**config.mk**
```make
export PLATFORM = ihp-sg13g2
export DESIGN_NAME = ula_arbiter
export DESIGN_NICKNAME = d
export VERILOG_FILES = /design/src/rtl/ula_arbiter.sv
export SDC_FILE = /design/constraint.sdc
export NUM_CORES = 1
export LEC_CHECK = 0
export BUFFER_PORTS_ARGS = -buffer_cell sg13g2_buf_1
export CAP_MARGIN = 40
export CORE_MARGIN = 22
export CORE_UTILIZATION = 45
export CTS_CLUSTER_SIZE = 7
export DETAILED_ROUTE_END_ITERATION = 16
export PLACE_DENSITY = 0.79
export SLEW_MARGIN = 20
export SYNTH_ARGS = -nofsm -noshare
export SYNTH_HDL_FRONTEND = slang
export SYNTH_SLANG_ARGS = --single-unit
```
**constraint.sdc**
```tcl
create_clock -name clk -period 3.6 [get_ports clk]
set_input_delay 0.72 -clock clk [delete_from_list [all_inputs] [get_ports clk]]
set_output_delay 0.72 -clock clk [all_outputs]
set_load 0.005 [all_outputs]
```
**src/rtl/ula_arbiter.sv**
```systemverilog
// Two-requester arbiter sharing one external combinational ULA: IDLE -> EXEC -> RESP.
// Define ULA_ARBITER_RR_EN for round-robin on ties; otherwise requester 0 has fixed priority.
`timescale 1ns/1ps
module ula_arbiter #(
  parameter int WIDTH = 32
) (
  input  logic             clk,
  input  logic             reset,
  input  logic             req0_valid,
  output logic             req0_ready,
  input  logic [3:0]       req0_op,
  input  logic [0:WIDTH-1] req0_a,
  input  logic [0:WIDTH-1] req0_b,
  input  logic             req1_valid,
  output logic             req1_ready,
  input  logic [3:0]       req1_op,
  input  logic [0:WIDTH-1] req1_a,
  input  logic [0:WIDTH-1] req1_b,
  output logic [3:0]       ula_op,
  output logic [0:WIDTH-1] ula_a,
  output logic [0:WIDTH-1] ula_b,
  input  logic [0:WIDTH-1] ula_result,
  output logic             rsp_valid,
  input  logic             rsp_ready,
  output logic             rsp_id,
  output logic [0:WIDTH-1] rsp_data,
  output logic             rsp_err,
  output logic             busy
);

  typedef enum logic [1:0] {
    IDLE = 2'd0,
    EXEC = 2'd1,
    RESP = 2'd2
  } state_t;

  state_t state;
  logic   last_id;
  logic   grant_id;
  logic   accept;

  function automatic logic op_illegal(input logic [3:0] op);
    case (op)
      4'b0000, 4'b0001, 4'b0010, 4'b0110, 4'b0111: op_illegal = 1'b0;
      default:                                     op_illegal = 1'b1;
    endcase
  endfunction

  // A lone requester always wins; only a tie consults the policy.
  always_comb begin
    if (req0_valid && req1_valid) begin
`ifdef ULA_ARBITER_RR_EN
      grant_id = ~last_id;
`else
      grant_id = 1'b0;
`endif
    end else begin
      grant_id = ~req0_valid;
    end
  end

  // Readies are gated by reset so nothing looks accepted while the block is held.
  assign accept     = ~reset && (state == IDLE) && (req0_valid || req1_valid);
  assign req0_ready = accept && !grant_id;
  assign req1_ready = accept && grant_id;
  assign busy       = (state != IDLE);

  // NOTE: all state uses non-blocking assignments so every register samples pre-edge values.
  always_ff @(posedge clk or posedge reset) begin
    if (reset) begin
      state     <= IDLE;
      last_id   <= 1'b1;
      ula_op    <= 4'b0000;
      ula_a     <= '0;
      ula_b     <= '0;
      rsp_valid <= 1'b0;
      rsp_id    <= 1'b0;
      rsp_data  <= '0;
      rsp_err   <= 1'b0;
    end else begin
      case (state)
        IDLE: begin
          if (accept) begin
            last_id <= grant_id;
            ula_op  <= grant_id ? req1_op : req0_op;
            ula_a   <= grant_id ? req1_a  : req0_a;
            ula_b   <= grant_id ? req1_b  : req0_b;
            state   <= EXEC;
          end
        end
        EXEC: begin
          // last_id still names the requester whose operation is on the ULA.
          rsp_id    <= last_id;
          rsp_data  <= ula_result;
          rsp_err   <= op_illegal(ula_op);
          rsp_valid <= 1'b1;
          state     <= RESP;
        end
        RESP: begin
          if (rsp_ready) begin
            rsp_valid <= 1'b0;
            state     <= IDLE;
          end
        end
        default: begin
          rsp_valid <= 1'b0;
          state     <= IDLE;
        end
      endcase
    end
  end

endmodule

```
### Word level (Yosys, flattened, before mapping)

Cells that the tools add are included.
W data, S select, Z words.

| word-level totals | value |
|---|---|
| register bits after elaboration | 106 |
| latch bits | 0 |
| memory bits (writable) | 0 |
| memory bits (read-only) | 0 |
| output and inout bits | 106 |
| word-level logic and storage cells | 44 |
| memories kept | 0 |

| cells by class | value |
|---|---|
| add/sub/neg operators | 0 |
| $mul | 0 |
| div/mod/pow operators | 0 |
| magnitude comparators | 0 |
| eq/ne operators | 8 |
| shift operators | 0 |
| muxes and demuxes | 10 |
| bitwise gates (word level) | 3 |
| reduce and logical (&&, ||, !) cells | 14 |

Operator list:

| kind | number |
|---|---|
| $mux W32 | 2 |
| $eq A4 B3 Y1 const B | 2 |
| $pmux W2 S3 | 1 |
| $reduce_and A2 Y1 | 3 |
| $logic_and A1 B1 Y1 | 5 |
| $reduce_or A5 Y1 | 1 |
| $eq A4 B1 Y1 const B | 1 |
| $eq A4 B2 Y1 const B | 1 |
| $logic_not A4 Y1 | 1 |
| $mux W2 | 2 |
| $mux W4 | 1 |
| $ne A2 B2 Y1 const B | 2 |
| $mux W1 | 3 |
| $not A1 Y1 | 3 |
| $pmux W1 S3 | 1 |
| $eq A2 B1 Y1 const B | 1 |
| $eq A2 B2 Y1 const B | 1 |
| $logic_not A2 Y1 | 1 |
| $reduce_bool A2 Y1 | 1 |
| $logic_not A1 Y1 | 1 |
| $logic_or A1 B1 Y1 | 1 |

### Logic depth before layout (Yosys ltp)

Gate-level depths: netlist (run 1).

| logic depth | value |
|---|---|
| word-level depth | 5 |
| mapped depth | 6 |

### Worst setup path before layout (run 1)

No wires, ideal clock.

| timing | value |
|---|---|
| path type | input-to-output |
| start | in req0_valid |
| end | out req1_ready |
| arrival | 1.255 ns |
| data required time | 2.880 ns |
| path slack | 1.625 ns |
| stages | 6 |
| path buffers | 3 |
| path through | buf_8 nor2_1 nor3_2 buf_8 buf_16 nor2b_1 |

| on the way | value |
|---|---|
| longest elaborated chain between the ends | 3 |
| elaborated cells between the ends (all ways) | 6 |
| those cells by class | 1 x mux; 1 x bitwise; 4 x reduce/logical |

RTL lines:

| what | RTL line | source |
|---|---|---|
| start: declaration | 9 | `input logic req0_valid,` |
| $logic_and A1 B1 Y1 (tied with other cells) | 51 | `if (req0_valid && req1_valid) begin` |
| $mux W1 or $logic_and A1 B1 Y1 (tied branches) | 51, 63 |  |
| $logic_and A1 B1 Y1 (*) | 65 | `assign req1_ready = accept && grant_id;` |
| end: declaration | 15 | `output logic req1_ready,` |

Every way passes the cells marked *; elsewhere a longest branch is shown, timed or not.

### Final worst setup path (run 1)

Same ends and word-level chain as after synthesis.

==> results of run 1 <==
[power groups by stage]
| stage | Combinational [W] | Clock (W) | Sequential [W] |
|---|---|---|---|
| 2_1_floorplan | 0.000498 | 0 | 0.00247 |
| 3_3_place_gp | 0.000894 | 0 | 0.00247 |
| 3_5_place_dp | 0.000915 | 0 | 0.00248 |
| 4_1_cts | 0.000920 | 0.00102 | 0.00247 |
| 5_1_grt | 0.000986 | 0.00106 | 0.00251 |
| 6_report | 0.000901 | 0.00100 | 0.00246 |
[flip-flops by register name (all words and copies together) (netlist names)]
register	cells
rsp_valid	1
rsp_data	32
ula_a	32
rsp_id	1
last_id	1
state	2
rsp_err	1
ula_op	4
ula_b	32
[cell usage in the layout, fill, tap and decap left out]
| cell type | instances |
|---|---|
| sg13g2_nor2b_1 | 2 |
| sg13g2_a21o_1 | 1 |
| sg13g2_o21ai_1 | 2 |
| sg13g2_buf_2 | 2 |
| sg13g2_nand2b_1 | 1 |
| sg13g2_or2_1 | 1 |
| sg13g2_buf_8 | 1 |
| sg13g2_buf_16 | 16 |
| sg13g2_nor2_1 | 2 |
| sg13g2_dfrbpq_1 | 106 |
| sg13g2_and2_1 | 1 |
| sg13g2_inv_1 | 9 |
| sg13g2_mux2_1 | 171 |
| sg13g2_buf_1 | 319 |
| sg13g2_nand3b_1 | 2 |
| sg13g2_nor3_2 | 1 |
[per-stage QoR]
step / hold WS [ns] / instance area (sq um) / instances / setup WS (ns)
global route: 0.324 / 11600 / 637 / 1.23
finish: 0.313 / 11600 / 637 / 1.37
global placement: 0.304 / 10800 / 614 / 1.30
detailed placement: 0.308 / 10800 / 614 / 1.24
floorplan: 0.299 / 8920 / 313 / 0.850
CTS: 0.317 / 11600 / 637 / 1.31
[routing by layer]
metal	GRT usage (%)	vias to the layer above
Metal1	-	1854
Metal5	0	-
Metal3	13.2	16
Metal4	0	0
Metal2	20.9	1614
[cells by family (layout without fill, tap and decap cells)]
| group | count (synthesis) | after routing |
|---|---|---|
| and+or+nand+nor | 10 | 10 |
| muxes | 171 | 171 |
| buffers and inverters | 23 | 347 |
| DFF | 106 | 106 |
| AOI/OAI and AO/OA | 3 | 3 |
[worst register-to-register path, stage delays in order (launching register included)]
cell and delay, ns:
sg13g2_dfrbpq_1 0.20, sg13g2_or2_1 0.15, sg13g2_nor3_2 0.30, sg13g2_buf_1 0.27, sg13g2_buf_1 0.20, sg13g2_buf_1 0.24, sg13g2_mux2_1 0.21
[path summary, 6_finish.rpt]
check / end / depth (start not counted)
worst min-delay path: ula_b[20] / 1
worst min register to register: ula_b[20] / 1
worst max-delay path: req1_ready / 5
max in group asynchronous: ula_b[4] / 5
min in group asynchronous: ula_a[22] / 2
worst max register to register: ula_b[4] / 6
[cell type report]
class / instances / share of cell area [%]
Clock inverter: 6 / 0.283
Timing Repair Buffer: 321 / 20.2
Multi-Input combinational cell: 184 / 28.0
Inverter: 3 / 0.141
Clock buffer: 17 / 6.48
Sequential cell: 106 / 44.9
==> results summary, run 1 <==
The hold violation count in the final report is 0. The average wire length per cell after detail routing is 33.6 um. The setup check on the worst reg-to-reg path leaves a slack of 1.90 ns. By area the synthesized netlist is led by sg13g2_dfrbpq_1 58%, sg13g2_mux2_1 35%, sg13g2_buf_16 3.6%, sg13g2_buf_2 0.71%, sg13g2_buf_8 0.53%. The post-synthesis share of cell area spent on and, or, nand and nor gates came out at 1.14%. The clock latency at the later pin of the worst-skew pair is 0.30 ns. In this run the power spent charging and discharging nets is 0.000872 W. The largest individual stage delay along the critical path comes from the cell sg13g2_nor3_2. The average footprint of a synthesized cell came out at 28.5 sq um. The design received a total of 0 well taps at floorplan.

After synthesis, the largest family of logic cells by area is multiplexers. The analysis attributes to cell leakage a power of 596 nW. The final reports fail on max-fanout violations.

The largest area contributor in the netlist is sg13g2_dfrbpq_1. Summing the sequential cell areas from Yosys gives 58.2% of the chip area. After synthesis, the largest area contributor takes up 58.2% of total cell area. STA classifies the critical path endpoint as an output pin. For this block, the routed nets add up to 21400 um of wire.

Registers are responsible for 56.5% of the overall power. The max-fanout violation count came to 1. The wire-length estimate of the detail-placed layout is 18300 um.

STA classifies the critical path startpoint as an input port. The largest fanout on the critical path came out at 8. The remaining routing DRC violations came out at 0. For this block, wires on Metal2 add up to 11800 um. The signal on the critical path passes through buf_1, nor2_1, nor3_2, nor2b_1, buf_1.

Global routing used 8.29% of the available tracks. The critical path launch point is req0_valid. The number of maximum-capacitance constraint violations is 0. The site row count is 37. Setup repair after global routing left no endpoint under its margin. Gates resized during post-CTS repair numbered 0. The flow ran to the end, but the final reports show violations. The overall die area is 34200 sq um. The overall die width came out at 185 um. The worst register-to-register path begins at state[0]. For this run, the top clock speed supported by timing is 448 MHz. The clock transition at the registers of the reported paths came out at 0.03 ns. The maximum ir drop on the vdd rail came out at 4060 uV. The cell area power density came out at 378 nW/um^2. The final-layout fill cell count is 959.

The via count of the first global-routing pass came out at 3981. The core area came out at 19700 sq um. After routing, the total negative slack on setup checks comes to 0 ns. The total Metal3 wirelength after detailed routing is 9460 um. Multiplexer cells account for 34.8% of the synthesized area. The post-route clock period utilization is 61.9%. The critical path class is in -> out.

The I/O pin total came out at 279. The amount of wire on Metal4 after detailed routing came out at 146 um. The H-tree generated during clock tree synthesis spans 4 levels. The clock buffer count from CTS is 17. The starting density of the core is 45.4%. The clock sink count is 106. The most used flip-flop cell after synthesis is sg13g2_dfrbpq_1. The area occupied by multi-input gates came out at 3240 sq um. The routed layout has 3484 vias.

Post-CTS timing repair inserted 0 buffers for setup. Measured against its own limit, the worst slew margin works out to 85.9%. In this run the tool buffered the top-level ports with 278 buffer cells. Sorting the synthesized cells by how often they occur yields 171 x sg13g2_mux2_1, 106 x sg13g2_dfrbpq_1, 7 x sg13g2_buf_16, 7 x sg13g2_buf_2. The floorplan step set the die height to 185 um. The repair_antennas step left the layout with diodes totalling 0.

For this run, the number of Yosys warnings is 1. The flip-flop and latch area came out at 5190 sq um. The number of nets at the end of the flow came out at 806. The number of antenna violations at the first check in global routing came to 0.

The detail-routed via count per cell is 5.47. The combinational group share of total power came out at 20.6%. The final number of max-transition violations is 0. The compound-gate portion of the synthesized area came out at 0.346%.

The share of cells above drive strength 1 is 3.14%. The number of register bits inferred by synthesis is 106. The data required time of the critical path came out at 2.88 ns. The worst hold path belongs to the class reg -> reg.

Grouping stages by cell kind, the critical path spends the most delay in simple AND/OR/NAND/NOR gates. The leftover overflow at the end of global routing came out at 0. The cell seen most often among critical-path stages is sg13g2_buf_1. In the post-synthesis netlist, the cell with the most instances is sg13g2_mux2_1. The clock passes through at most 2 buffers. Entering global routing, the biggest net connects 17 pins. The first detailed-routing pass ran for 4 iterations. The critical path's largest stage delay is 0.31 ns.

The clock root buffer is sg13g2_buf_8. The number of DRC markers after the initial detailed-route iteration is 151. The netlist uses 17 different library cells. The highest metal layer with signal wires is Metal4.

The placer's final routability congestion estimate came out at 0.626. The post-synthesis xor/xnor area fraction is 0%. The design internal power came out at 0.00349 W. After layout, the design draws a total of 0.00436 W. The part of the total power dissipated in the clock network is 22.9%. The count of buffer and inverter cells on the critical path came out at 2. The post-synth net total is 486. The global-route wire length before repair is 30900 um. The post-synthesis instance total came out at 313.

The clock tree from TritonCTS is done. The arrival time reported for the critical path endpoint came out at 1.51 ns. The shortest clock period the worst path allows after layout came out at 2.23 ns. Setup violations remaining at the end of the flow were counted as 0. The slew at the pin with the worst max-slew slack is 0.353 ns. The number of nets with antenna violations after routing came out at 0. The setup clock skew after layout came out at 0.0156 ns.

The cts-stage hold buffer count is 0. Compared with the post-synthesis result, the final layout area differs by 29.5%. Once layout is complete, the utilization of the core stands at 58.8%.

In this run the most critical hold path is launched from ula_b[20]. The switching fraction of total power came out at 20.0%. The area of the mapped netlist is 8920 sq um.
Power figures use the tool's default switching activity.
==> inputs of run 2 (changes only) <==
- ABC_AREA: default -> 1
- PLACE_DENSITY: 0.79 -> 0.77
- clock period: 3.6 -> 2.3 ns (I/O delays scaled with it)
==> run 2 against run 1 <==
  * The flow still finishes with violations (max-fanout violations)
  * Synthesized cell count up 98%
  * Register-to-register slack worse by 1.2 ns
  * Non-clock buffer count up 32
  * Routed wire length up 16%
  * Global-route usage up 0.83 points
  * Sequential power up 53%
  * Sequential cell count unchanged
  * Clock skew down 0.010 ns
  * Combinational power up 53%
  * Highest routed layer unchanged
==> results summary, run 2 <==
The global router's overall resource usage is 9.12% (+0.83 points). The global-route wire length before repair is 37200 um (+20%). The worst setup path is captured at an output pin. The arrival time reported for the critical path endpoint is 1.39 ns (-0.12 ns). The detail-routed via count per cell is 5.17 (-5.4%). The CTS H-tree depth came out at 4 (unchanged). The final setup TNS came out at 0 ns (unchanged). The site row count came out at 38 (+2.7%).

Sorting the synthesized cells by area gives the leading types as sg13g2_dfrbpq_1 54%, sg13g2_nand2_1 26%, sg13g2_nand3_1 6.6%, sg13g2_mux2_1 6.0%, sg13g2_buf_8 3.2%. The clock latency at the later pin of the worst-skew pair is 0.29 ns (about the same). The number of I/O port buffers is 278 (unchanged). The count of endpoints failing setup in the final report came to 0 (unchanged).

The share of cells above drive strength 1 is 2.63% (-0.51 points). The number of antenna violations at the first check in global routing is 0 (unchanged). The post-cts sizing count is 0 (unchanged).

In this run the worst hold path is classified as reg -> reg. The static leakage was 603 nW (+1.1%). The number of maximum-capacitance constraint violations came out at 0 (unchanged). The overall routed net length came to 24900 um (+16%). The slowest stage of the critical path belongs to the cell sg13g2_nor2_1. The number of warnings issued by yosys came out at 1 (unchanged). The die outline height came out at 191 um (+3.2%). Among all flip-flop cells after synthesis, the most frequent one is sg13g2_dfrbpq_1. Of the available clock period, the critical path in the final layout requires 80.6%. The placer's final routability congestion estimate came out at 0.604 (-3.6%).

The via count of the first global-routing pass came out at 5171 (+30%). The overall die area came to 36400 sq um (+6.5%). The worst-case clock buffer depth is 2 (unchanged). Leaving out fill and tap cells, the most frequent cell in the layout is sg13g2_buf_1. The overall die width came out at 191 um (+3.2%). Setup repair after global routing left no endpoint under its margin. The clock tree from TritonCTS is done. The number of tap cells added at floorplan was 0 (unchanged).

The number of buffers inserted by post-CTS setup repair is 0 (unchanged). The top-area cell type share of the netlist area is 53.6% (-4.6 points). The biggest area contributor in the post-synthesis netlist is sg13g2_dfrbpq_1. The number of nets at the end of the flow came out at 1121 (+39%). The clock transition at the registers of the reported paths is 0.03 ns (about the same). In the layout the commonest cells are 351 x sg13g2_buf_1, 346 x sg13g2_nand2_1, 106 x sg13g2_dfrbpq_1. CTS placed an instance of sg13g2_buf_8 at the clock tree root.

The kind of cell with the highest combined delay along the critical path is simple AND/OR/NAND/NOR gates. The leftover overflow at the end of global routing came out at 0 (unchanged). The clock buffer count from CTS is 17 (unchanged). The final reports fail on max-fanout violations. The upper clock frequency limit came out at 540 MHz. The post-synth net total was 792 (+63%). The run finished, with violations left. The number of cells in the design after placement was 929 (+51%). The non-filler instance count after layout is 952 (+49%). The largest fanout on the critical path came to 8 (unchanged). The shortest clock period the worst path allows after layout is 1.85 ns. The post-synthesis instance total is 619 (+98%). The maximum ir drop on the vdd rail was 3410 uV (-16%). The normalized max-slew margin is 79.9% (-6.0 points). The hold violation count in the final report came to 0 (unchanged). In the final layout, the registers with the most flip-flops are rsp_data (32), ula_a (32), ula_b (32). The critical path's largest stage delay came out at 0.40 ns (+0.09 ns).

The number of DRC markers after the initial detailed-route iteration is 175 (+16%). The data required time of the critical path is 1.84 ns (-1.04 ns). The count of buffer and inverter cells on the critical path is 3 (+1).

The critical path class is reg -> out. The I/O pin total is 279 (unchanged). The area of the mapped netlist is 9690 sq um (+8.6%).

The via count is 4924 (+41%). The clock sink count is 106 (unchanged). The cts-stage hold buffer count is 0 (unchanged). The count of distinct cell types in the synthesized netlist was 20 (+3). The slew at the pin with the worst max-slew slack is 0.505 ns (+0.152 ns). The worst hold-check slack is 0.280 ns (-0.0325 ns). The average wire length per cell after detail routing is 26.1 um (-22%). Walking the worst path, the cells encountered are nor2_1, nand2_2, inv_4, nand2_1, inv_1, buf_1.

The count of inserted antenna diode cells came out at 0 (unchanged). The core area came out at 21000 sq um (+6.9%). The setup clock skew after layout is 0.00540 ns (-0.0102 ns). The worst setup path is launched from a register. Yosys instantiated no cell more often than sg13g2_nand2_1. The number of register bits inferred by synthesis is 106 (unchanged).

The register area share after synthesis came to 53.6% (-4.6 points). The remaining routing DRC violations is 0 (unchanged). The final number of max-transition violations is 0 (unchanged).

By count the netlist is led by 346 x sg13g2_nand2_1, 106 x sg13g2_dfrbpq_1, 70 x sg13g2_nand3_1, 32 x sg13g2_mux2_1, 14 x sg13g2_buf_1. The sum of net half-perimeters after detailed placement is 21100 um (+15%). The average footprint of a synthesized cell is 15.6 sq um (-45%). The starting density of the core came to 46.1% (+0.70 points). The cell area power density is 540 nW/um^2 (+43%). The total iterations of the first detailed-routing run came out at 4 (unchanged). The number of nets with antenna violations after routing was 0 (unchanged). The max-fanout violation count came to 1 (unchanged). The largest net degree at the start of global routing came out at 17 (unchanged). The layout-stage area growth over the synthesis result is 28.6%.
==> run 2: changes by cell type after synthesis, moves of 3 or more <==
cell / delta
sg13g2_buf_1: +13
sg13g2_buf_16: -7
sg13g2_buf_2: +3
sg13g2_buf_4: +3
sg13g2_buf_8: +11
sg13g2_inv_1: +4
sg13g2_mux2_1: -139
sg13g2_nand2_1: +346
sg13g2_nand3_1: +70
==> run 2: worst reg2reg max path: cells and delay by family (launching register included) <==
family	cells	stage delay, ns
buf+inv	3	0.50
simple gates	4	0.81
flops	1	0.19
==> run 2: cell families after synthesis <==
family | count (synthesis) | share of synthesized area (%)
buffers and inverters | 52 | 6.67
AO/OA/AOI/OAI | 4 | 0.393
flip-flops | 106 | 53.6
multiplexers | 32 | 5.99
AND/OR/NAND/NOR | 425 | 33.3
==> run 2: metrics by stage <==
step | cell area [sq um] | util [%] | setup slack [ns] | total power, W
final | 12500 | 59.2 | 0.447 | 0.00672
after global routing | 12500 | 59.2 | 0.245 | 0.00706
after CTS | 12500 | 59.2 | 0.368 | 0.00679
after detailed placement | 11700 | 55.5 | 0.511 | 0.00520
after global placement | 11700 | 55.5 | 0.529 | 0.00517
after floorplan | 9690 | - | 0.345 | 0.00447
==> run 2: path summary, 6_finish.rpt <==
| path | from | slack [ns] | cells after the start | to |
|---|---|---|---|---|
| worst max register to register | state[1] | 0.68 | 7 | ula_b[1] |
| worst min-delay path | last_id | 0.28 | 1 | rsp_id |
| max in group asynchronous | reset | 0.83 | 7 | ula_a[10] |
| worst max-delay path | state[1] | 0.45 | 6 | req1_ready |
| worst min register to register | last_id | 0.28 | 1 | rsp_id |
| min in group asynchronous | reset | 0.56 | 3 | rsp_data[24] |
==> run 2: metal layers <==
layer | global-route usage (%) | part of all wire (%) | wire length [um] | vias to the layer above
Metal3 | 13.9 | 43 | 10800 | 70
Metal2 | 23.7 | 54 | 13400 | 2156
Metal5 | 0 | 0 | 0 | -
Metal4 | 0.0862 | 2.4 | 603 | 0
Metal1 | - | - | - | 2698
==> run 2: final cells by class <==
| type | instances | area (sq um) |
|---|---|---|
| multi-input combinational | 461 | 3850 |
| clock inverter | 6 | 32.7 |
| timing repair buffer | 353 | 2570 |
| sequential | 106 | 5190 |
| inverter | 9 | 65.3 |
| clock buffer | 17 | 749 |
| fill | 1169 | 8570 |
==> run 2: where the power goes <==
group	internal, W	total (W)	switching, W
logic	0.000646	0.00138	0.000736
registers	0.00352	0.00376	0.000241
clock network	0.00105	0.00158	0.000533
==> inputs of run 3 (changes only) <==
- clock period: 2.3 -> 1.8 ns (I/O delays scaled with it)
==> run 3 against run 2 <==
  * The flow still finishes with violations (max-fanout violations)
  * Sequential power increased by 28%
  * Sequential share of layout area decreased by 0.17 points
  * Combinational power increased by 28%
  * Final area increased by 0.41%
  * Largest power group unchanged
  * Die area unchanged
  * Setup slack got worse by 0.14 ns
  * Sequential cell count unchanged
  * Register-to-register slack got worse by 0.21 ns
  * Final cell count increased by 0.63%
  * Hold slack got worse by 0.022 ns
  * Critical path depth unchanged
  * Global-route usage increased by 0.16 points
  * Largest cell class unchanged
==> results summary, run 3 (synthesis gave the netlist of run 2 again) <==
The via count of the first global-routing pass came out at 5328 (+3.0%). The number of I/O port buffers is 278 (unchanged). The cts-stage hold buffer count came out at 0 (unchanged).

The largest net degree at the start of global routing was 17 (unchanged). The slowest stage of the critical path is the sg13g2_nor2_1 cell. The cell area power density is 688 nW/um^2 (+27%).

The sum of net half-perimeters after detailed placement was 21300 um (+0.85%). The normalized max-slew margin came to 89.3% (+9.5 points). The starting density of the core came out at 46.1% (unchanged).

The hold violation count in the final report is 0 (unchanged). The overall die area is 36400 sq um (unchanged). The core area is 21000 sq um (unchanged). Of the available clock period, the critical path in the final layout requires 82.8%. The clock sink count is 106 (unchanged). The overall routed net length is 25200 um (+1.3%).

The placer's final routability congestion estimate is 0.601 (-0.50%). The overall die width is 191 um (unchanged). The site row count came out at 38 (unchanged). Derived from the worst setup path, the maximum achievable clock frequency is 671 MHz. The library cell used most frequently in the layout, excluding fill and tap cells, is sg13g2_buf_1. The data required time of the critical path came to 1.44 ns (-0.40 ns). The detail-routed via count per cell is 5.21 (+0.71%).

The clock latency at the later pin of the worst-skew pair was 0.29 ns (about the same). The arrival time reported for the critical path endpoint came out at 1.13 ns (-0.26 ns). The clock period could shrink to 1.49 ns. The layout-stage area growth over the synthesis result is 29.1%.

The leftover overflow at the end of global routing is 0 (unchanged). The tightest min-delay check is of the in -> reg type. The global router's overall resource usage is 9.28% (+0.16 points). The clock buffer count from CTS is 17 (unchanged).

The final number of max-transition violations is 0 (unchanged). The number of tap cells added at floorplan came to 0 (unchanged). The number of DRC markers after the initial detailed-route iteration was 231 (+32%).

The critical path is of the reg -> out type. The setup clock skew after layout is 0.00309 ns (-0.00231 ns). The area occupied by multi-input gates is 3850 sq um (unchanged).

The die outline height is 191 um (unchanged). The run finished, with violations left. The slew at the pin with the worst max-slew slack came out at 0.267 ns (-0.237 ns). The post-cts sizing count is 0 (unchanged). The clock transition at the registers of the reported paths is 0.03 ns (about the same). The signal on the critical path passes through nor2_1, nand2_2, inv_4, nand2_1, inv_1, buf_1. Setup repair after global routing left no endpoint under its margin. The remaining routing DRC violations is 0 (unchanged). The CTS H-tree depth is 4 (unchanged). The number of nets at the end of the flow is 1127 (+0.54%). The largest fanout on the critical path was 7 (-1). The maximum ir drop on the vdd rail is 15100 uV (+340%). The I/O pin total is 279 (unchanged).

The number of antenna violations at the first check in global routing was 0 (unchanged). The final setup TNS came out at 0 ns (unchanged). The number of buffers inserted by post-CTS setup repair is 0 (unchanged). The total cell area at the placement stage was 11700 sq um (+0.44%).

STA classifies the critical path endpoint as an output pin. The largest registers in the layout are rsp_data (32), ula_a (32), ula_b (32). The number of nets with antenna violations after routing came to 0 (unchanged). The via count is 4990 (+1.3%). TritonCTS built the clock tree.

The final-layout fill cell count came to 1154 (-1.3%). The flip-flop and latch area is 5190 sq um (unchanged). The number of maximum-capacitance constraint violations is 0 (unchanged).

The worst hold path stage count came to 2 (+1). The count of endpoints failing setup in the final report is 0 (unchanged). The share of cells above drive strength 1 is 3.03% (+0.40 points). The static leakage came out at 603 nW (about the same). The checks that failed: max-fanout violations. The max-fanout violation count is 1 (unchanged). The total iterations of the first detailed-routing run is 4 (unchanged). STA classifies the critical path startpoint as a register. The tree is rooted in a sg13g2_buf_8. The global-route wire length before repair came to 38000 um (+2.3%).

The average wire length per cell after detail routing is 26.3 um (+0.70%). In the layout the commonest cells are 353 x sg13g2_buf_1, 346 x sg13g2_nand2_1, 106 x sg13g2_dfrbpq_1. The critical path's largest stage delay was 0.22 ns (-0.18 ns). The post-route cell area is 12500 sq um (+0.41%). The count of inserted antenna diode cells came to 0 (unchanged). The worst-case clock buffer depth came out at 2 (unchanged).

The number of cells on the worst reg-to-reg path is 6 (-1).
-- run 3: cell types whose count changed in the layout (fill, tap and decap cells not counted), sizes merged --
cell  delta
buf      +6
-- run 3: through the flow --
stage	util [%]	std cells	hold slack [ns]	total power [W]	setup slack (ns)
after floorplan	-	619	0.258	0.00571	0.0446
after global placement	55.7	935	0.269	0.00660	0.314
after detailed placement	55.7	935	0.278	0.00665	0.305
after CTS	59.5	958	0.234	0.00869	0.200
after global routing	59.5	958	0.239	0.00901	0.0910
final	59.5	958	0.258	0.00860	0.309
-- run 3: worst max-delay path, delay by kind of cell (launching register included) --
kind	cells	cell delay (ns)
simple gates	3	0.48
flops	1	0.19
buf+inv	3	0.16
-- run 3: worst paths after layout --
path / startpoint / endpoint / slack, ns
worst max-delay path: state[0] / req1_ready / 0.31
worst min-delay path: ula_result[9] / rsp_data[9] / 0.26
worst max register to register: state[0] / ula_a[16] / 0.47
worst min register to register: last_id / rsp_id / 0.28
max in group asynchronous: reset / ula_b[15] / 0.67
min in group asynchronous: reset / rsp_data[23] / 0.32
-- run 3: metal layers --
metal,GRT usage (%),wire [um],vias up
Metal1,-,-,2713
Metal2,24.2,13900,2217
Metal3,14.0,10800,60
Metal4,0.0862,403,0
Metal5,0,0,-
-- run 3: cell type report --
type	count	share of cell area, %
flip-flops and latches	106	41.5
multi-input cells	461	30.8
repair buffers	359	20.9
clock buffers	17	5.99
inverters	9	0.522
clock inverters	6	0.261
-- run 3: where the power goes --
| part | total, W | internal, W | switching, W |
|---|---|---|---|
| Clock | 0.00202 | 0.00134 | 0.000678 |
| Combinational | 0.00177 | 0.000831 | 0.000942 |
| Sequential | 0.00481 | 0.00450 | 0.000314 |
| Total | 0.00860 | 0.00667 | 0.00193 |
